==> src/rtl/ram_fir_delay_ctrl_if.sv <==
// Sample handshake, tap-RAM ports and tap stream of the FIR delay-line controller.
// The controller uses the slave modport; the sample source / RAM / MAC side uses master.
interface ram_fir_delay_ctrl_if #(
  parameter int DWIDTH = 16,
  parameter int AWIDTH = 9,
  parameter int TAPS   = 16
);
  localparam int TIDX_W = $clog2(TAPS);

  logic [DWIDTH-1:0] sample_i;
  logic              sample_valid_i;
  logic              ready_o;
  logic [DWIDTH-1:0] ram_wrdata_o;
  logic [AWIDTH-1:0] ram_wraddr_o;
  logic              ram_wren_o;
  logic [AWIDTH-1:0] ram_rdaddr_o;
  logic [DWIDTH-1:0] ram_rddata_i;
  logic [DWIDTH-1:0] tap_data_o;
  logic [TIDX_W-1:0] tap_idx_o;
  logic              tap_valid_o;
  logic              tap_last_o;

  modport slave (
    input  sample_i, sample_valid_i, ram_rddata_i,
    output ready_o, ram_wrdata_o, ram_wraddr_o, ram_wren_o, ram_rdaddr_o,
    output tap_data_o, tap_idx_o, tap_valid_o, tap_last_o
  );

  modport master (
    output sample_i, sample_valid_i, ram_rddata_i,
    input  ready_o, ram_wrdata_o, ram_wraddr_o, ram_wren_o, ram_rdaddr_o,
    input  tap_data_o, tap_idx_o, tap_valid_o, tap_last_o
  );
endinterface

==> src/rtl/ram_fir_delay_ctrl.sv <==
// Circular delay-line controller: writes each accepted sample at the head pointer, then
// sweeps the newest TAPS RAM words newest-first and streams them out with index/last flags.
module ram_fir_delay_ctrl #(
  parameter int DWIDTH = 16,
  parameter int AWIDTH = 9,
  parameter int TAPS   = 16
) (
  input  logic                 clk_i,
  input  logic                 srst_i,
  ram_fir_delay_ctrl_if.slave  bus_io
);
  localparam int TIDX_W = $clog2(TAPS);
  localparam logic [TIDX_W-1:0] LAST_IDX = TIDX_W'(TAPS - 1);

  typedef enum logic [1:0] {
    IDLE  = 2'd0,
    WRITE = 2'd1,
    READ  = 2'd2,
    DRAIN = 2'd3
  } state_e;

  state_e              state_q;
  logic                ready_q;
  logic                wren_q;
  logic [AWIDTH-1:0]   wraddr_q;
  logic [DWIDTH-1:0]   wrdata_q;
  logic [AWIDTH-1:0]   rdaddr_q;
  logic [AWIDTH-1:0]   wr_ptr_q;

  logic                iss_vld_q;
  logic [TIDX_W-1:0]   iss_idx_q;
  logic                iss_last_q;

  logic                rd_vld_q;
  logic [TIDX_W-1:0]   rd_idx_q;
  logic                rd_last_q;

  logic                tap_valid_q;
  logic [TIDX_W-1:0]   tap_idx_q;
  logic                tap_last_q;
  logic [DWIDTH-1:0]   tap_data_q;

  logic                accept_s;
  logic [TIDX_W-1:0]   idx_d;
  logic [AWIDTH-1:0]   rdaddr_d;

  assign accept_s = bus_io.sample_valid_i & ready_q;
  assign idx_d    = iss_idx_q + TIDX_W'(1);
  // Older taps sit below the head; natural modulo wrap walks across address 0.
  assign rdaddr_d = wr_ptr_q - AWIDTH'(idx_d);

  // Sequencer: one write slot, a TAPS-long read sweep, then a drain slot that may accept again.
  always_ff @(posedge clk_i) begin
    if (srst_i) begin
      state_q    <= IDLE;
      ready_q    <= 1'b1;
      wren_q     <= 1'b0;
      wraddr_q   <= '0;
      wrdata_q   <= '0;
      rdaddr_q   <= '0;
      wr_ptr_q   <= '0;
      iss_vld_q  <= 1'b0;
      iss_idx_q  <= '0;
      iss_last_q <= 1'b0;
    end else begin
      wren_q     <= 1'b0;
      iss_vld_q  <= 1'b0;
      iss_last_q <= 1'b0;
      case (state_q)
        IDLE, DRAIN: begin
          if (accept_s) begin
            state_q  <= WRITE;
            ready_q  <= 1'b0;
            wren_q   <= 1'b1;
            wraddr_q <= wr_ptr_q;
            wrdata_q <= bus_io.sample_i;
          end else begin
            state_q <= IDLE;
            ready_q <= 1'b1;
          end
        end
        WRITE: begin
          state_q   <= READ;
          rdaddr_q  <= wr_ptr_q;
          iss_vld_q <= 1'b1;
          iss_idx_q <= '0;
        end
        READ: begin
          if (iss_idx_q == LAST_IDX) begin
            state_q  <= DRAIN;
            ready_q  <= 1'b1;
            wr_ptr_q <= wr_ptr_q + AWIDTH'(1);
          end else begin
            rdaddr_q   <= rdaddr_d;
            iss_vld_q  <= 1'b1;
            iss_idx_q  <= idx_d;
            iss_last_q <= (idx_d == LAST_IDX);
          end
        end
        default: begin
          state_q <= IDLE;
          ready_q <= 1'b1;
        end
      endcase
    end
  end

  // Tap pipeline: flags track the RAM read latency, then one output stage carries data and flags together.
  always_ff @(posedge clk_i) begin
    if (srst_i) begin
      rd_vld_q    <= 1'b0;
      rd_idx_q    <= '0;
      rd_last_q   <= 1'b0;
      tap_valid_q <= 1'b0;
      tap_idx_q   <= '0;
      tap_last_q  <= 1'b0;
      tap_data_q  <= '0;
    end else begin
      rd_vld_q    <= iss_vld_q;
      rd_idx_q    <= iss_idx_q;
      rd_last_q   <= iss_last_q;
      tap_valid_q <= rd_vld_q;
      tap_idx_q   <= rd_idx_q;
      tap_last_q  <= rd_last_q;
      if (rd_vld_q) begin
        tap_data_q <= bus_io.ram_rddata_i;
      end else begin
        tap_data_q <= tap_data_q;
      end
    end
  end

  assign bus_io.ready_o      = ready_q;
  assign bus_io.ram_wren_o   = wren_q;
  assign bus_io.ram_wraddr_o = wraddr_q;
  assign bus_io.ram_wrdata_o = wrdata_q;
  assign bus_io.ram_rdaddr_o = rdaddr_q;
  assign bus_io.tap_valid_o  = tap_valid_q;
  assign bus_io.tap_idx_o    = tap_idx_q;
  assign bus_io.tap_last_o   = tap_last_q;
  assign bus_io.tap_data_o   = tap_data_q;
endmodule

==> src/flat_wrapper.sv <==
// flat-port wrapper written by rule: the top's interface ports become plain ports
module ram_fir_delay_ctrl_flat 
#(
  parameter int DWIDTH = 16,
  parameter int AWIDTH = 9,
  parameter int TAPS   = 16
)
  (clk_i, srst_i, bus_io_sample_i, bus_io_sample_valid_i, bus_io_ram_rddata_i, bus_io_ready_o, bus_io_ram_wrdata_o, bus_io_ram_wraddr_o, bus_io_ram_wren_o, bus_io_ram_rdaddr_o, bus_io_tap_data_o, bus_io_tap_idx_o, bus_io_tap_valid_o, bus_io_tap_last_o);
  ram_fir_delay_ctrl_if #(.DWIDTH(DWIDTH), .AWIDTH(AWIDTH), .TAPS(TAPS)) bus_io_i ();
  input  logic clk_i;
  input  logic srst_i;
  input wire logic [$bits(bus_io_i.sample_i)-1:0] bus_io_sample_i;
  input wire logic [$bits(bus_io_i.sample_valid_i)-1:0] bus_io_sample_valid_i;
  input wire logic [$bits(bus_io_i.ram_rddata_i)-1:0] bus_io_ram_rddata_i;
  output wire logic [$bits(bus_io_i.ready_o)-1:0] bus_io_ready_o;
  output wire logic [$bits(bus_io_i.ram_wrdata_o)-1:0] bus_io_ram_wrdata_o;
  output wire logic [$bits(bus_io_i.ram_wraddr_o)-1:0] bus_io_ram_wraddr_o;
  output wire logic [$bits(bus_io_i.ram_wren_o)-1:0] bus_io_ram_wren_o;
  output wire logic [$bits(bus_io_i.ram_rdaddr_o)-1:0] bus_io_ram_rdaddr_o;
  output wire logic [$bits(bus_io_i.tap_data_o)-1:0] bus_io_tap_data_o;
  output wire logic [$bits(bus_io_i.tap_idx_o)-1:0] bus_io_tap_idx_o;
  output wire logic [$bits(bus_io_i.tap_valid_o)-1:0] bus_io_tap_valid_o;
  output wire logic [$bits(bus_io_i.tap_last_o)-1:0] bus_io_tap_last_o;
  assign bus_io_i.sample_i = bus_io_sample_i;
  assign bus_io_i.sample_valid_i = bus_io_sample_valid_i;
  assign bus_io_i.ram_rddata_i = bus_io_ram_rddata_i;
  assign bus_io_ready_o = bus_io_i.ready_o;
  assign bus_io_ram_wrdata_o = bus_io_i.ram_wrdata_o;
  assign bus_io_ram_wraddr_o = bus_io_i.ram_wraddr_o;
  assign bus_io_ram_wren_o = bus_io_i.ram_wren_o;
  assign bus_io_ram_rdaddr_o = bus_io_i.ram_rdaddr_o;
  assign bus_io_tap_data_o = bus_io_i.tap_data_o;
  assign bus_io_tap_idx_o = bus_io_i.tap_idx_o;
  assign bus_io_tap_valid_o = bus_io_i.tap_valid_o;
  assign bus_io_tap_last_o = bus_io_i.tap_last_o;
  ram_fir_delay_ctrl #(.DWIDTH(DWIDTH), .AWIDTH(AWIDTH), .TAPS(TAPS)) u_core (.clk_i(clk_i), .srst_i(srst_i), .bus_io(bus_io_i));
endmodule
==> config.mk <==
export PLATFORM = asap7
export DESIGN_NAME = ram_fir_delay_ctrl_flat
export DESIGN_NICKNAME = d
export VERILOG_FILES = /design/src/rtl/ram_fir_delay_ctrl_if.sv /design/src/rtl/ram_fir_delay_ctrl.sv /design/src/flat_wrapper.sv
export SDC_FILE = /design/constraint.sdc
export NUM_CORES = 1
export LEC_CHECK = 0
export BUFFER_PORTS_ARGS = -buffer_cell BUFx4_ASAP7_75t_R
export CAP_MARGIN = 30
export CORE_MARGIN = 2
export CORE_UTILIZATION = 25
export CORNER = TC
export DETAILED_ROUTE_END_ITERATION = 6
export GPL_TIMING_DRIVEN = 0
export SLEW_MARGIN = 20
export SYNTH_ARGS = -nofsm -noshare
export SYNTH_HDL_FRONTEND = slang
export SYNTH_SLANG_ARGS = --single-unit
==> constraint.sdc <==
# times in ps, capacitances in fF
create_clock -name clk_i -period 390 [get_ports clk_i]
set_input_delay 19.5 -clock clk_i [delete_from_list [all_inputs] [get_ports clk_i]]
set_output_delay 19.5 -clock clk_i [all_outputs]
set_load 0.5 [all_outputs]
==> asap7_excerpts/config.mk <==
# Some lines of asap7/config.mk
# The design's config.mk overrides what is set with ?=.
export DONT_USE_CELLS          = *x1p*_ASAP7* *xp*_ASAP7*
export DONT_USE_CELLS          += SDF* ICG*
export MIN_ROUTING_LAYER       ?= M2
export MIN_CLK_ROUTING_LAYER   ?= M4
export MAX_ROUTING_LAYER       ?= M7
==> asap7_excerpts/tech.lef <==
# Some lines of asap7/lef/asap7_tech_1x_201209.lef
LAYER M2
  TYPE ROUTING ;
  DIRECTION HORIZONTAL ;
  WIDTH 0.018 ;
  PITCH 0.045 0.036 ;
END M2
LAYER M3
  TYPE ROUTING ;
  DIRECTION VERTICAL ;
  PITCH 0.036 ;
  WIDTH 0.018 ;
END M3
LAYER M4
  TYPE ROUTING ;
  DIRECTION HORIZONTAL ;
  PITCH 0.048 ;
  WIDTH 0.024 ;
END M4
LAYER M5
  TYPE ROUTING ;
  DIRECTION VERTICAL ;
  PITCH 0.048 ;
  WIDTH 0.024 ;
END M5
LAYER M6
  TYPE ROUTING ;
  DIRECTION HORIZONTAL ;
  PITCH 0.064 ;
  WIDTH 0.032 ;
END M6
LAYER M7
  TYPE ROUTING ;
  DIRECTION VERTICAL ;
  PITCH 0.064 ;
  WIDTH 0.032 ;
  TYPE ROUTING ;
  DIRECTION VERTICAL ;
END M7
# Some lines of asap7/lef/asap7sc7p5t_28_R_1x_220121a.lef
SITE asap7sc7p5t
  CLASS CORE ;
  SIZE 0.054 BY 0.270 ;
END asap7sc7p5t
==> asap7_excerpts/setRC.tcl <==
# Some lines of asap7/setRC.tcl
# Resistance in kohm and capacitance in fF, per um of wire. Final timing uses extracted values instead.
set_layer_rc -layer M2 -resistance 4.62311E-02 -capacitance 1.84542E-01
set_layer_rc -layer M3 -resistance 3.63251E-02 -capacitance 1.53955E-01
set_layer_rc -layer M4 -resistance 2.03083E-02 -capacitance 1.89434E-01
set_layer_rc -layer M5 -resistance 1.93005E-02 -capacitance 1.71593E-01
set_layer_rc -layer M6 -resistance 1.18619E-02 -capacitance 1.76146E-01
set_layer_rc -layer M7 -resistance 1.25311E-02 -capacitance 1.47030E-01
set_wire_rc -signal -resistance 3.23151E-02 -capacitance 1.73323E-01
set_wire_rc -clock -resistance 5.13971E-02 -capacitance 1.44549E-01
==> asap7_excerpts/cells.lib <==
/* Parts of the Liberty data used for synthesis and timing (excerpt, values as in the source). It
   holds, for a selection of cell families, the type with the most total area after synthesis of the
   first run. It also covers part of the worst setup path after synthesis of the first run. Some of
   that path's arcs have their delay table, with only the index points near the path's slews and
   loads. Of an arc's conditions, only those that set its delay on the path are kept. All files have
   the units and conditions of the first. Other cells, attributes and tables are omitted. */
/* asap7/lib/NLDM/asap7sc7p5t_INVBUF_RVT_TT_nldm_220122.lib.gz */
library (asap7sc7p5t_INVBUF_RVT_TT_nldm_211120) {
  delay_model : table_lookup;
  capacitive_load_unit (1,ff);
  leakage_power_unit : "1pW";
  time_unit : "1ps";
  voltage_unit : "1V";
  input_threshold_pct_fall : 50;
  input_threshold_pct_rise : 50;
  nom_temperature : 25;
  nom_voltage : 0.7;
  output_threshold_pct_fall : 50;
  output_threshold_pct_rise : 50;
  slew_lower_threshold_pct_fall : 10;
  slew_lower_threshold_pct_rise : 10;
  slew_upper_threshold_pct_fall : 90;
  slew_upper_threshold_pct_rise : 90;
  operating_conditions (PVT_0P7V_25C) {
    process : 1;
    temperature : 25;
    voltage : 0.7;
  }
  lu_table_template (delay_template_7x7_x1) {
    variable_1 : input_net_transition;
    variable_2 : total_output_net_capacitance;
  }
  cell (BUFx2_ASAP7_75t_R) {
    area : 0.0729;
    leakage_power () {
      value : 136.426;
    }
    pin (Y) {
      direction : output;
      function : "A";
    }
    pin (A) {
      direction : input;
      capacitance : 0.534279;
      rise_capacitance : 0.534279;
      fall_capacitance : 0.53423;
    }
  }
  cell (BUFx6f_ASAP7_75t_R) {
    area : 0.1458;
    pin (Y) {
      direction : output;
      function : "A";
      timing () {
        related_pin : "A";
        timing_sense : positive_unate;
        timing_type : combinational;
        cell_fall (delay_template_7x7_x1) {
          index_1 ("5, 10, 20, 40");
          index_2 ("5.76, 11.52, 23.04");
          values ( \
            "18.1043, 21.8641, 28.5753", \
            "19.9362, 23.7036, 30.4251", \
            "23.4789, 27.2467, 33.9522", \
            "29.6023, 33.501, 40.2615" \
          );
        }
      }
    }
    pin (A) {
      direction : input;
      capacitance : 1.20287;
      rise_capacitance : 1.20169;
      fall_capacitance : 1.20287;
    }
  }
  cell (INVx1_ASAP7_75t_R) {
    area : 0.04374;
    leakage_power () {
      value : 51.1588;
    }
    pin (Y) {
      direction : output;
      function : "!A";
    }
    pin (A) {
      direction : input;
      capacitance : 0.619928;
      rise_capacitance : 0.619928;
      fall_capacitance : 0.619647;
    }
  }
}
/* asap7/lib/NLDM/asap7sc7p5t_OA_RVT_TT_nldm_211120.lib.gz */
library (asap7sc7p5t_OA_RVT_TT_nldm_211120) {
  cell (OA211x2_ASAP7_75t_R) {
    area : 0.11664;
    leakage_power () {
      value : 158.446;
    }
    pin (Y) {
      direction : output;
      function : "(A1 * B * C) + (A2 * B * C)";
    }
    pin (A1) {
      direction : input;
      capacitance : 0.488092;
      rise_capacitance : 0.483123;
      fall_capacitance : 0.488092;
    }
    pin (A2) {
      direction : input;
      capacitance : 0.516908;
      rise_capacitance : 0.516651;
      fall_capacitance : 0.516908;
    }
    pin (B) {
      direction : input;
      capacitance : 0.393812;
      rise_capacitance : 0.393812;
      fall_capacitance : 0.387549;
    }
    pin (C) {
      direction : input;
      capacitance : 0.404454;
      rise_capacitance : 0.404454;
      fall_capacitance : 0.395856;
    }
  }
}
/* asap7/lib/NLDM/asap7sc7p5t_SEQ_RVT_TT_nldm_220123.lib */
library (asap7sc7p5t_SEQ_RVT_TT_nldm_220123) {
  lu_table_template (delay_template_7x7) {
    variable_1 : input_net_transition;
    variable_2 : total_output_net_capacitance;
  }
  cell (DFFHQNx1_ASAP7_75t_R) {
    area : 0.2916;
    leakage_power () {
      value : 229.737;
    }
    pin (QN) {
      direction : output;
      function : "IQN";
      timing () {
        related_pin : "CLK";
        timing_sense : non_unate;
        timing_type : rising_edge;
        cell_fall (delay_template_7x7) {
          index_1 ("5, 10");
          index_2 ("1.44, 2.88, 5.76, 11.52");
          values ( \
            "50.6291, 58.9449, 71.3712, 92.0028", \
            "52.3665, 60.6831, 73.1098, 93.7363" \
          );
        }
      }
    }
    pin (CLK) {
      direction : input;
      capacitance : 0.474736;
      rise_capacitance : 0.474467;
      fall_capacitance : 0.474736;
    }
    pin (D) {
      direction : input;
      capacitance : 0.558822;
      rise_capacitance : 0.558822;
      fall_capacitance : 0.555706;
    }
    ff (IQN,IQNN) {
      clocked_on : "CLK";
      next_state : "!D";
    }
  }
}
/* asap7/lib/NLDM/asap7sc7p5t_SIMPLE_RVT_TT_nldm_211120.lib.gz */
library (asap7sc7p5t_SIMPLE_RVT_TT_nldm_211120) {
  lu_table_template (delay_template_7x7_x1) {
    variable_1 : input_net_transition;
    variable_2 : total_output_net_capacitance;
  }
  cell (AND2x4_ASAP7_75t_R) {
    area : 0.1458;
    pin (Y) {
      direction : output;
      function : "(A * B)";
      timing () {
        related_pin : "B";
        timing_sense : positive_unate;
        timing_type : combinational;
        cell_rise (delay_template_7x7_x1) {
          index_1 ("5, 10, 20");
          index_2 ("2.88, 5.76, 11.52");
          values ( \
            "18.6756, 22.2682, 28.5449", \
            "20.1789, 23.7591, 30.0405", \
            "23.3771, 26.9482, 33.2286" \
          );
        }
      }
    }
    pin (A) {
      direction : input;
      capacitance : 1.02282;
      rise_capacitance : 1.02282;
      fall_capacitance : 1.00014;
    }
    pin (B) {
      direction : input;
      capacitance : 0.986417;
      rise_capacitance : 0.98545;
      fall_capacitance : 0.986417;
    }
  }
  cell (NAND2x1_ASAP7_75t_R) {
    area : 0.08748;
    leakage_power () {
      value : 91.2355;
    }
    pin (Y) {
      direction : output;
      function : "(!A) + (!B)";
    }
    pin (A) {
      direction : input;
      capacitance : 0.990183;
      rise_capacitance : 0.990183;
      fall_capacitance : 0.953971;
    }
    pin (B) {
      direction : input;
      capacitance : 0.990331;
      rise_capacitance : 0.988843;
      fall_capacitance : 0.990331;
    }
  }
  cell (OR4x1_ASAP7_75t_R) {
    area : 0.10206;
    pin (Y) {
      direction : output;
      function : "(A) + (B) + (C) + (D)";
      timing () {
        related_pin : "D";
        timing_sense : positive_unate;
        timing_type : combinational;
        cell_fall (delay_template_7x7_x1) {
          index_1 ("10, 20");
          index_2 ("0.72, 1.44");
          values ( \
            "37.6846, 41.7428", \
            "39.549, 43.6281" \
          );
        }
      }
    }
    pin (A) {
      direction : input;
      capacitance : 0.596175;
      rise_capacitance : 0.596175;
      fall_capacitance : 0.592498;
    }
    pin (B) {
      direction : input;
      capacitance : 0.551855;
      rise_capacitance : 0.541074;
      fall_capacitance : 0.551855;
    }
    pin (C) {
      direction : input;
      capacitance : 0.547777;
      rise_capacitance : 0.537029;
      fall_capacitance : 0.547777;
    }
    pin (D) {
      direction : input;
      capacitance : 0.567232;
      rise_capacitance : 0.554792;
      fall_capacitance : 0.567232;
    }
  }
  cell (XOR2x2_ASAP7_75t_R) {
    area : 0.16038;
    pin (Y) {
      direction : output;
      function : "(A * !B) + (!A * B)";
      timing () {
        related_pin : "B";
        timing_sense : negative_unate;
        timing_type : combinational;
        when : "A";
        cell_rise (delay_template_7x7_x1) {
          index_1 ("10, 20, 40, 80");
          index_2 ("1.44, 2.88");
          values ( \
            "34.2749, 38.0655", \
            "37.7394, 41.5295", \
            "43.6157, 47.4716", \
            "52.0016, 55.7896" \
          );
        }
      }
    }
    pin (A) {
      direction : input;
      capacitance : 0.920837;
      rise_capacitance : 0.839147;
      fall_capacitance : 0.920837;
    }
    pin (B) {
      direction : input;
      capacitance : 0.972031;
      rise_capacitance : 0.972031;
      fall_capacitance : 0.964337;
    }
  }
}
Yosys cells after proc, flatten, opt, wreduce, memory -nomap -nowiden. Index checks and enable logic that the tools add are counted.

Bits in read-only memories: 0. Register bits: 81. Memories: 0. Bits in latches: 0. Bits in writable memories: 0. Logic and storage cells: 53.

Magnitude comparators: 0. $add $sub $neg: 3. Shift operators: 0. Eq/ne operators: 7. Bitwise gates (word level): 3. Multiply operators: 0. Reduce and logical (&&, ||, !) cells: 10. Div/mod/pow operators: 0. Mux-type cells: 13.

Operators with widths (number): case mux 9 bit (2 select lines) (1); adder 9 x 1 -> 9 bit, second input constant (1); 2-to-1 mux 9 bit (1); subtractor 9 x 4 -> 9 bit (1); == test 4 bit, second input constant (2); case mux 4 bit (2 select lines) (1); AND reduction 2 bit (4); case mux 2 bit (3 select lines) (1); 2-to-1 mux 1 bit (5); adder 4 x 1 -> 4 bit, second input constant (1); == test 2 bit, second input constant (2); 2-to-1 mux 4 bit (1); case mux 1 bit (2 select lines) (2); nonzero test 2 bit (2); OR reduction 2 bit (2); OR reduction 3 bit (1); == test 2 x 1 -> 1 bit, second input constant (1); zero test 2 bit (1); 2-to-1 mux 2 bit (1); inequality test 2 x 1 -> 1 bit, second input constant (1); inequality test 2 bit, second input constant (1); NOT 1 bit (2); AND 1 bit (1).

Depth between registers and ports, before layout. Gate-level depths: netlist of the first run.

Depth in word-level cells: 4. Mapped depth: 11. Gate-level depth less buffers: 10.

Least setup slack after synthesis of the first run. No wires, ideal clock.

Kind: reg2reg. Start: reg u_core.iss_idx_q[1]. End: reg u_core.wr_ptr_q[8]. Cell stages (with the launch flop): 8. Setup slack: 28.3 ps. Clock period less this slack: 361.7 ps. Path buffers: 1. Arrival: 346.9 ps. Cell sequence: DFFHQNx1 > OR3x1 > OR4x1 > BUFx6f > OR5x1 > OR5x1 > XOR2x2 > AND2x4.

Longest elaborated chain between the ends: 2.

Ends and longest elaborated chain: from (decl) (RTL line ram_fir_delay_ctrl.sv:31) `logic [TIDX_W-1:0] iss_idx_q;`; from (signal assigned) (RTL line ram_fir_delay_ctrl.sv:96) `iss_idx_q <= idx_d;`; == test 4 bit (RTL line ram_fir_delay_ctrl.sv:89) `if (iss_idx_q == LAST_IDX) begin`; AND reduction 2 bit (no line); to (signal assigned) (RTL line ram_fir_delay_ctrl.sv:92) `wr_ptr_q <= wr_ptr_q + AWIDTH'(1);`; to (decl) (RTL line ram_fir_delay_ctrl.sv:28) `logic [AWIDTH-1:0] wr_ptr_q;`.

No other way between the ends. A chain may end at the register's enable or synchronous reset.

Final worst setup path of the first run. Ends and elaborated chain as after synthesis.

Use of the excerpt's cells after synthesis of the first run.
Instances and area: DFFHQNx1 (number 81, total area 23.620 um2); OA211x2 (number 47, total area 5.482 um2); NAND2x1 (number 40, total area 3.499 um2); INVx1 (number 68, total area 2.974 um2); BUFx2 (number 25, total area 1.822 um2); XOR2x2 (number 8, total area 1.283 um2); OR4x1 (number 4, total area 0.408 um2); BUFx6f (number 2, total area 0.292 um2); AND2x4 (number 1, total area 0.146 um2); other types (18) (number 107, total area 10.731 um2); all cells (number 383, total area 50.257 um2).

Worst setup path after synthesis of the first run, arc by arc. No wires, ideal clock.

Kind: reg2reg. Clock arrival at the launching flip-flop: 0.0 ps.

Arc by arc: DFFHQNx1 (timing arc CLK->QN, edges rise->fall, slew at the input 0.0 ps, fanout 7, load capacitance 4.74 fF, arc delay 65.2 ps, output arrival 65.2 ps); OR3x1 (timing arc B->Y, edges fall->fall, slew at the input 46.7 ps, fanout 2, load capacitance 1.53 fF, arc delay 40.6 ps, output arrival 105.9 ps); OR4x1 (timing arc D->Y, edges fall->fall, slew at the input 18.1 ps, fanout 1, load capacitance 1.20 fF, arc delay 41.9 ps, output arrival 147.8 ps); BUFx6f (timing arc A->Y, edges fall->fall, slew at the input 17.7 ps, fanout 10, load capacitance 7.49 fF, arc delay 23.8 ps, output arrival 171.6 ps); OR5x1 (timing arc E->Y, edges fall->fall, slew at the input 13.3 ps, fanout 6, load capacitance 4.08 fF, arc delay 63.9 ps, output arrival 235.5 ps); OR5x1 (timing arc E->Y, edges fall->fall, slew at the input 39.6 ps, fanout 2, load capacitance 1.51 fF, arc delay 56.5 ps, output arrival 292.0 ps); XOR2x2 (timing arc B->Y, edges fall->rise, slew at the input 22.2 ps, fanout 1, load capacitance 0.99 fF, arc delay 37.2 ps, output arrival 329.2 ps); AND2x4 (timing arc B->Y, edges rise->rise, slew at the input 11.2 ps, fanout 1, load capacitance 0.56 fF, arc delay 17.7 ps, output arrival 346.9 ps).

Arrival: 346.9 ps. Data required time: 375.1 ps. Setup slack: 28.3 ps.

==> results of run 1 <==
[metrics by stage]
step	total power [W]	hold slack, ps	cell area, um2	setup WS [ps]	utilization [%]
final	0.000618	7.94	66.1	10.2	34.0
after global routing	0.000640	2.16	66.1	0.103	34.0
after CTS	0.000625	5.19	65.9	5.62	33.9
after detailed placement	0.000448	49.2	62.5	11.2	32.2
after global placement	0.000447	49.3	62.5	12.0	32.2
after floorplan	0.000392	38.6	50.3	28.3	-
[Yosys cell counts]
master / count / area (um2)
FAx1: 2 / 0.408
AOI211x1: 2 / 0.350
AO21x1: 6 / 0.525
INVx1: 68 / 2.97
AOI21x1: 6 / 0.700
AND3x1: 9 / 0.787
XOR2x2: 8 / 1.28
NOR3x1: 1 / 0.160
OA21x2: 5 / 0.510
OA211x2: 47 / 5.48
BUFx6f: 2 / 0.292
MAJx2: 3 / 0.394
AO32x1: 1 / 0.117
OR3x1: 13 / 1.14
DFFHQNx1: 81 / 23.6
AND2x4: 1 / 0.146
AND2x2: 14 / 1.22
NAND2x1: 40 / 3.50
BUFx2: 25 / 1.82
AND4x1: 2 / 0.204
OR2x2: 18 / 1.57
XNOR2x2: 3 / 0.481
OR4x1: 4 / 0.408
OAI21x1: 4 / 0.467
OR5x1: 3 / 0.350
NOR2x1: 14 / 1.22
AND5x1: 1 / 0.117
[cell usage in the layout, fill, tap and decap left out, types with 2 or more instances in the layout]
cell,netlist,final
AOI211x1,2,2
BUFx2,25,44
OA211x2,47,47
OR2x2,18,18
MAJx2,3,3
NOR2x1,14,14
DFFHQNx1,81,80
AO21x1,6,6
AOI21x1,6,6
BUFx6f,2,2
OR5x1,3,2
BUFx3,0,2
BUFx4f,0,2
AND3x1,9,9
OA21x2,5,5
NAND2x1,40,40
FAx1,2,2
OR3x1,13,13
OAI21x1,4,4
OR4x1,4,4
AND2x2,14,14
XNOR2x2,3,3
XOR2x2,8,8
INVx1,68,68
AND4x1,2,2
BUFx4,0,100
[sequential cells by signal (all words and copies together) (netlist names)]
register,cells
u_core.rd_idx_q,4
u_core.bus_io.tap_data_o,16
u_core.bus_io.ram_wren_o,1
u_core.bus_io.tap_valid_o,1
u_core.rd_last_q,1
u_core.bus_io.ram_wraddr_o,9
u_core.iss_last_q,1
u_core.bus_io.ram_rdaddr_o,9
u_core.iss_idx_q,4
u_core.state_q,2
u_core.bus_io.ram_wrdata_o,16
u_core.bus_io.tap_idx_o,4
u_core.iss_vld_q,1
u_core.wr_ptr_q,9
u_core.rd_vld_q,1
u_core.bus_io.tap_last_o,1
u_core.bus_io.ready_o,1
[per-layer routing]
metal  up-vias  part of all wire, %
M1        1469                    -
M2        1887                   41
M3         190                   44
M4          62                  9.9
M5           0                  5.7
M6           0                    0
M7           -                    0
[where the power goes]
part	switching [W]	total [W]	leakage [nW]	internal [W]
registers	0.00000970	0.000289	18.0	0.000280
clock network	0.0000874	0.000180	2.64	0.0000921
logic	0.0000635	0.000149	44.9	0.0000858
[cell families after synthesis]
logic type               after synthesis
buffers and inverters                 95
XOR/XNOR                              11
adder cells (fa/ha/maj)                5
flip-flops                            81
AO/OA/AOI/OAI                         71
AND/OR/NAND/NOR                      120
[cell type report]
type / count / area share (%)
Buffer: 27 / 3.20
Inverter: 68 / 4.50
Clock inverter: 2 / 0.265
Timing Repair Buffer: 111 / 16.3
Sequential cell: 81 / 35.8
Multi-Input combinational cell: 207 / 32.6
Clock buffer: 14 / 2.82
Tap cell: 102 / 4.50
[worst max path at each step]
stage | start | endpoint | cells past startpoint
2_1_floorplan | u_core.iss_idx_q[1] | u_core.wr_ptr_q[8] | 7
3_3_place_gp | u_core.iss_idx_q[1] | u_core.wr_ptr_q[8] | 7
3_5_place_dp | u_core.iss_idx_q[1] | u_core.wr_ptr_q[8] | 7
4_1_cts | u_core.iss_idx_q[1] | u_core.wr_ptr_q[8] | 7
5_1_grt | u_core.iss_idx_q[1] | u_core.wr_ptr_q[8] | 7
6_report | u_core.iss_idx_q[1] | u_core.wr_ptr_q[8] | 7
[critical path, stage by stage (launching register included)]
cell and delay (ps):
DFFHQNx2 76, OR3x1 40, OR4x1 43, BUFx6f 25, OR5x2 69, OR5x1 57
XOR2x2 38, AND2x4 18
[what timing repair did]
action / 4_1_cts / 5_1_grt
setup buffers: 0 / 2
endpoints found under the setup margin: 0 / 1
hold buffers: 18 / 0
gates resized for setup: 0 / 2
hold endpoints to repair: 19 / 0
==> impl_metrics.json, run 1 <==
{
  "powerDensity_nw_per_um2": 9360,
  "cp.arrival_ps": 433,
  "wirelength_mm": 1.18,
  "via_per_inst": 5.90,
  "cts_root_buf": "BUFx4",
  "hold_path.class": "in2reg",
  "synth_simple_gate_area_share_pct": 21.6,
  "grt_max_degree": 14,
  "setup_tns_ps": 0,
  "initial_core_util_pct": 25.9,
  "fin_nets": 542,
  "synth_comb_area_leader": "simple AND/OR/NAND/NOR gates",
  "yosys.area_share.adder_pct": 1.60,
  "drcViolationCount": 0,
  "synth_area_um2": 50.3,
  "synth_compound_area_share_pct": 16.2,
  "wl_m2_um": 480,
  "hold_depth": 3,
  "cap_violations": 0,
  "m4WireLength_um": 117,
  "crit_fanout": 10,
  "m3_length_um": 515,
  "r2r_cells": 7,
  "dr_total_vias": 3608,
  "synth-seq-area-share_pct": 47.0,
  "cts_tree": "built",
  "worst_slew_pin_slew_ps": 77.7,
  "reg2reg_to": "u_core.wr_ptr_q[8]",
  "fillCellCount": 914,
  "reg2reg_slack_ps": 10,
  "drv_slew": 0,
  "htreeDepth": 3,
  "status": "finished, final reports clean",
  "synth_area_per_cell_um2": 0.131,
  "hold-path-endpoint": "u_core.bus_io.tap_data_o[14]",
  "portBuffers": 91,
  "slew_headroom_pct": 75.7,
  "use_m3_pct": 7.96,
  "drt_iter0_markers": 52,
  "ant_nets": 0,
  "cts_sinks": 81,
  "finalHoldViolCount": 0,
  "core-area_um2": 194,
  "clk_pin_slew_ps": 26,
  "grt_use_total_pct": 4.33,
  "hp-start": "bus_io_ram_rddata_i[14]",
  "dr.pass1.iters": 3,
  "rows": 51,
  "ir_drop_mv": 1.96,
  "final-instance-count-excl-fill": 612,
  "skew_ps": 4.09,
  "grt_overflow": 0,
  "syn_to_final_growth_pct": 31.5,
  "worstSkewPairLatency_ps": 64,
  "die_w_um": 18.2,
  "diodes": 0,
  "grt_pass1_vias": 3450,
  "synth_xor_area_share_pct": 3.51,
  "gp_congestion": 0.536,
  "timing.fmax_mhz": 2630,
  "place_hpwl_um": 919,
  "synth_cell_types": 27,
  "clockBufferDepth": 2,
  "drive_above_1_share_pct": 50.0,
  "busiest_layer": "M2",
  "placed_cells": 576,
  "ios": 93,
  "synthesis.nets": 420,
  "leakagePower_nw": 65.6,
  "cp.required_ps": 443,
  "cts_buffers": 9,
  "setup_viol": 0,
  "die_area_um2": 330,
  "regArea_um2": 23.6,
  "grt_first_pass_wirelength_mm": 1.80,
  "grt_use_m4_pct": 1.86,
  "die_h_um": 18.2,
  "startpoint_type": "register",
  "regToRegStartpoint": "u_core.iss_idx_q[1]",
  "multiInputGateArea_um2": 21.6,
  "path_class": "reg2reg",
  "ys_seq_elements": 81,
  "worst_setup_path_end_kind": "register",
  "routedWlPerCell_um": 1.93,
  "yosysWarnings": 1,
  "gr-usage-m2_pct": 9.53,
  "fin_crit_sh_pct": 97.4,
  "rsz0062_at_grt": "false",
  "final.min_clock_period_ps": 380,
  "syn_inst": 383
}
Power figures use the tool's default switching activity.
==> run 2: changes to the inputs <==
--- a/config.mk
+++ b/config.mk
@@ -5,14 +5,13 @@
 export SDC_FILE = /design/constraint.sdc
 export NUM_CORES = 1
 export LEC_CHECK = 0
-export BUFFER_PORTS_ARGS = -buffer_cell BUFx4_ASAP7_75t_R
 export CAP_MARGIN = 30
 export CORE_MARGIN = 2
 export CORE_UTILIZATION = 25
 export CORNER = TC
 export DETAILED_ROUTE_END_ITERATION = 6
+export DONT_BUFFER_PORTS = 1
 export GPL_TIMING_DRIVEN = 0
-export SLEW_MARGIN = 20
 export SYNTH_ARGS = -nofsm -noshare
 export SYNTH_HDL_FRONTEND = slang
 export SYNTH_SLANG_ARGS = --single-unit
==> constraint.sdc (replaced) <==
# times in ps, capacitances in fF
create_clock -name clk_i -period 410 [get_ports clk_i]
set_input_delay 20.5 -clock clk_i [delete_from_list [all_inputs] [get_ports clk_i]]
set_output_delay 20.5 -clock clk_i [all_outputs]
set_load 0.5 [all_outputs]
==> impl_metrics.json, run 2 (synthesis gave the netlist of run 1 again) <==
{
  "status": "finished, final reports clean",
  "clockBufferDepth": 2,
  "cts_buffers": 9,
  "ant_nets": 0,
  "initial_core_util_pct": 25.9,
  "grt_pass1_vias": 3328,
  "clk_pin_slew_ps": 29,
  "regToRegStartpoint": "u_core.iss_idx_q[1]",
  "routedWlPerCell_um": 2.08,
  "syn_to_final_growth_pct": 20.3,
  "leakagePower_nw": 54.2,
  "grt_max_degree": 17,
  "drt_iter0_markers": 80,
  "hp-start": "bus_io_sample_i[6]",
  "slew_headroom_pct": 75.2,
  "core-area_um2": 194,
  "grt_overflow": 0,
  "place_hpwl_um": 907,
  "drive_above_1_share_pct": 44.7,
  "wirelength_mm": 1.18,
  "startpoint_type": "register",
  "rsz0062_at_grt": "false",
  "ios": 93,
  "final.min_clock_period_ps": 385,
  "fin_nets": 497,
  "startpoint": "u_core.iss_idx_q[1]",
  "path_class": "reg2reg",
  "setup_tns_ps": 0,
  "portBuffers": 0,
  "cap_violations": 0,
  "rows": 51,
  "worst_setup_path_end_kind": "register",
  "timing.fmax_mhz": 2600,
  "cp.arrival_ps": 440,
  "drcViolationCount": 0,
  "ir_drop_mv": 1.87,
  "dr_total_vias": 3476,
  "via_per_inst": 6.13,
  "powerDensity_nw_per_um2": 9230,
  "grt_first_pass_wirelength_mm": 1.78,
  "mostFrequentLayoutCell": "BUFx2",
  "worst_slack_ps": 25.0,
  "grt_use_total_pct": 4.31,
  "die_w_um": 18.2,
  "gp_congestion": 0.540,
  "die_area_um2": 330,
  "layout_common_cells": "BUFx2 (91), DFFHQNx1 (81), INVx1 (68)",
  "worstSkewPairLatency_ps": 66,
  "cts.repair.resized": 0,
  "fin_crit_sh_pct": 93.9,
  "fillCellCount": 859,
  "cts_root_buf": "BUFx4",
  "finalHoldViolCount": 0,
  "drv_slew": 0,
  "cp.required_ps": 465,
  "worst_hold_slack_ps": 6.85,
  "crit_fanout": 10,
  "cts_sinks": 81,
  "hold_path.class": "in2reg",
  "setup_viol": 0,
  "cts_tree": "built",
  "skew_ps": 4.40,
  "htreeDepth": 3,
  "worst_slew_pin_slew_ps": 79.4,
  "die_h_um": 18.2,
  "diodes": 0,
  "dr.pass1.iters": 3,
  "pre_cts_ws_ps": 31.0
}
[run 2: cell types whose count changed in the layout (fill, tap and decap cells not counted), sizes merged]
cell     delta
BUF        -49
CKINVDC     +2
INV         +2
[run 2: metrics by stage]
stage	util (%)	instances	cell area [um2]	power, W
2_1_floorplan	-	383	50.3	0.000373
3_3_place_gp	27.4	485	53.2	0.000387
3_5_place_dp	27.4	485	53.2	0.000389
4_1_cts	31.2	567	60.5	0.000562
5_1_grt	31.2	567	60.5	0.000577
6_report	31.2	567	60.5	0.000558
[run 2: per-layer routing]
metal | vias to the layer above | wire, um | global-route usage [%]
M1 | 1379 | - | -
M2 | 1858 | 435 | 8.91
M3 | 181 | 541 | 8.39
M4 | 58 | 136 | 2.36
M5 | 0 | 65 | 1.44
M6 | 0 | 0 | 0
M7 | - | 0 | 0
[run 2: report_power, final]
group	total [W]	leakage, nW	internal, W	switching [W]
clock	0.000169	2.64	0.0000740	0.0000953
combinational	0.000113	33.6	0.0000559	0.0000575
sequential	0.000275	18.0	0.000266	0.00000931
[run 2: area by class of cell]
type	count	area, um2	share of cell area [%]
Sequential cell	81	23.6	39.1
Buffer	27	2.11	3.50
Inverter	68	2.97	4.92
Tap cell	102	2.97	4.92
Timing Repair Buffer	66	4.81	7.96
Clock inverter	6	1.08	1.78
Multi-Input combinational cell	207	21.5	35.6
Clock buffer	10	1.36	2.24
[run 2: worst paths after layout]
| path | cells after the start | slack (ps) | to |
|---|---|---|---|
| setup / recovery | 7 | 25 | u_core.wr_ptr_q[8] |
| hold / removal | 3 | 7 | u_core.bus_io.ram_wrdata_o[6] |
| hold reg to reg | 1 | 46 | u_core.rd_vld_q |
| setup reg to reg | 7 | 25 | u_core.wr_ptr_q[8] |
[run 2: worst max-delay path, cell delays in order (launching register included)]
cell	delay [ps]
DFFHQNx1	78
OR3x1	43
OR4x1	43
BUFx6f	24
OR5x1	69
OR5x1	58
XOR2x2	38
AND2x4	18
[run 2: timing repair]
action                    4_1_cts  5_1_grt
hold buffers                   66        0
setup buffers                   0        0
hold endpoints to repair       35        0
==> run 3: changes to the inputs <==
--- a/config.mk
+++ b/config.mk
@@ -5,8 +5,9 @@
 export SDC_FILE = /design/constraint.sdc
 export NUM_CORES = 1
 export LEC_CHECK = 0
-export CAP_MARGIN = 30
-export CORE_MARGIN = 2
+export ABC_AREA = 1
+export CAP_MARGIN = 20
+export CORE_MARGIN = 0.5
 export CORE_UTILIZATION = 25
 export CORNER = TC
 export DETAILED_ROUTE_END_ITERATION = 6
==> impl_metrics.json, run 3 <==
{
  "status": "finished, final reports clean",
  "syn_inst": 396,
  "place_hpwl_um": 788,
  "synth-seq-area-share_pct": 45.8,
  "cap_violations": 0,
  "post-cts-setup-buffers": 0,
  "fin_crit_sh_pct": 80.7,
  "via_per_inst": 5.93,
  "worst_setup_path_end_kind": "register",
  "startpoint_type": "register",
  "ys_seq_elements": 81,
  "setup_tns_ps": 0,
  "synthesis.nets": 433,
  "cpPeakStageDelay_ps": 86,
  "timing.fmax_mhz": 3020,
  "cp_slowest_cell": "FAx1",
  "die_area_um2": 236,
  "cts_buffers": 9,
  "cp.required_ps": 472,
  "portBuffers": 0,
  "diodes": 0,
  "ant_nets": 0,
  "synth_cell_types": 32,
  "hold_path.class": "in2reg",
  "worstSkewPairLatency_ps": 65,
  "ys_top_cells_by_count": "DFFHQNx1 (81), INVx1 (78), OA21x2 (56)",
  "ys_top_cells_by_area": "DFFHQNx1 (46%), OA21x2 (11%), INVx1 (6.6%)",
  "pre_cts_ws_ps": 82.1,
  "m3_length_um": 544,
  "yosysWarnings": 1,
  "syn_to_final_growth_pct": 23.7,
  "powerDensity_nw_per_um2": 8690,
  "grt_max_degree": 15,
  "wl_m2_um": 420,
  "clockBufferDepth": 2,
  "finalHoldViolCount": 0,
  "synth_area_per_cell_um2": 0.130,
  "mostFrequentLayoutCell": "BUFx2",
  "drt_iter0_markers": 51,
  "synth_area_um2": 51.6,
  "die_w_um": 15.4,
  "rsz0062_at_grt": "false",
  "final.min_clock_period_ps": 331,
  "path_class": "reg2reg",
  "drv_slew": 0,
  "fin_nets": 543,
  "crit_buf_inv": 1,
  "grt_use_total_pct": 5.93,
  "ir_drop_mv": 2.23,
  "core-area_um2": 205,
  "yosys.area.top_type": "DFFHQNx1",
  "cts_tree": "built",
  "clk_pin_slew_ps": 27,
  "dr_total_vias": 3661,
  "cts_root_buf": "BUFx4",
  "rows": 53,
  "die_h_um": 15.4,
  "setup_viol": 0,
  "slew_headroom_pct": 68.4,
  "htreeDepth": 3,
  "crit_family": "adder cells",
  "cts_sinks": 81,
  "drcViolationCount": 0,
  "skew_ps": 4.37,
  "leakagePower_nw": 58.0,
  "crit_fanout": 5,
  "routed.top_layer": "M5",
  "grt_pass1_vias": 3553,
  "layout_common_cells": "BUFx2 (116), DFFHQNx1 (81), INVx1 (78)",
  "drive_above_1_share_pct": 46.8,
  "dr.pass1.iters": 2,
  "synth_top_area_share_pct": 45.8,
  "cp_common_cell": "FAx1",
  "async_reset_ff_share_pct": 0,
  "path_cells": "BUFx12f -> XOR2x2 -> FAx1 -> FAx1 -> NOR2x1 -> AO21x1 -> OA21x2",
  "grt_first_pass_wirelength_mm": 1.71,
  "m4WireLength_um": 102,
  "initial_core_util_pct": 25.2,
  "ios": 93,
  "yosysMostFrequentCell": "DFFHQNx1",
  "worst_slack_ps": 79.2,
  "grt_overflow": 0,
  "routedWlPerCell_um": 1.79,
  "worst_slew_pin_slew_ps": 101,
  "gp_congestion": 0.530,
  "wirelength_mm": 1.10,
  "synth_ff_type": "DFFHQNx1",
  "cp.arrival_ps": 392
}
==> run 3: cell types whose count changed after synthesis, sizes merged, moves of 13 or more <==
cell,previous run,this run
AOI21,6,19
OA211,47,17
INV,68,81
OA21,5,56
NOR2,14,29
OR2,18,1
==> run 3: logic make-up after synthesis <==
logic type	Yosys count	synth area share (%)
AO/OA/AOI/OAI	116	23.9
adder cells (fa/ha/maj)	2	0.792
XOR/XNOR	7	2.23
buffers and inverters	101	10.3
flip-flops	81	45.8
AND/OR/NAND/NOR	89	16.9
==> run 3: layout make-up <==
cell class              instances  area (um2)
plain buffers                  20        1.74
clock buffers                  12        1.53
clock inverters                 4       0.379
fillers                       928         141
inverters                      81        3.59
multi-input cells             214        22.6
flip-flops and latches         81        23.6
well taps                     106        3.09
repair buffers                 99        7.22
==> run 3: repair_timing <==
item                                   CTS  global route
gates resized for setup                  0             0
hold buffers                            99             0
endpoints found under the hold margin   40             0
setup endpoints to repair                0             0
==> run 3: tightest hold or removal path: stages <==
cell	delay (ps)
BUFx2	14
BUFx2	26
AO21x1	20
AOI21x1	8
==> run 3: worst paths after layout <==
check	from	to	slack, ps	cells after the start
setup reg to reg	u_core.iss_idx_q[1]	u_core.bus_io.ram_rdaddr_o[2]	79	7
hold reg to reg	u_core.rd_idx_q[3]	u_core.bus_io.tap_idx_o[3]	46	1
hold / removal	srst_i	u_core.bus_io.ram_rdaddr_o[4]	6	4
setup / recovery	u_core.iss_idx_q[1]	u_core.bus_io.ram_rdaddr_o[2]	79	7
==> run 3: routing by layer <==
metal / vias to the layer above / track usage, %
M5: 0 / 1.89
M3: 205 / 12.3
M2: 1932 / 12.1
M1: 1467 / -
M7: - / 0
M6: 0 / 0
M4: 57 / 2.58
==> run 3: power by group <==
part | internal, W | switching (W) | leakage, nW
clock network | 0.0000757 | 0.0000880 | 2.46
logic | 0.0000595 | 0.0000574 | 37.6
registers | 0.000266 | 0.00000817 | 18.0
total | 0.000401 | 0.000154 | 58.0
==> run 3: stage by stage <==
stage | hold WS (ps) | instances | utilization, % | total power [W] | area [um2]
3_5_place_dp | 31.5 | 502 | 26.7 | 0.000381 | 54.6
6_report | 5.81 | 617 | 31.1 | 0.000554 | 63.8
3_3_place_gp | 31.4 | 502 | 26.7 | 0.000380 | 54.6
4_1_cts | 2.39 | 617 | 31.1 | 0.000559 | 63.8
5_1_grt | 2.92 | 617 | 31.1 | 0.000574 | 63.8
2_1_floorplan | 31.3 | 396 | - | 0.000368 | 51.6
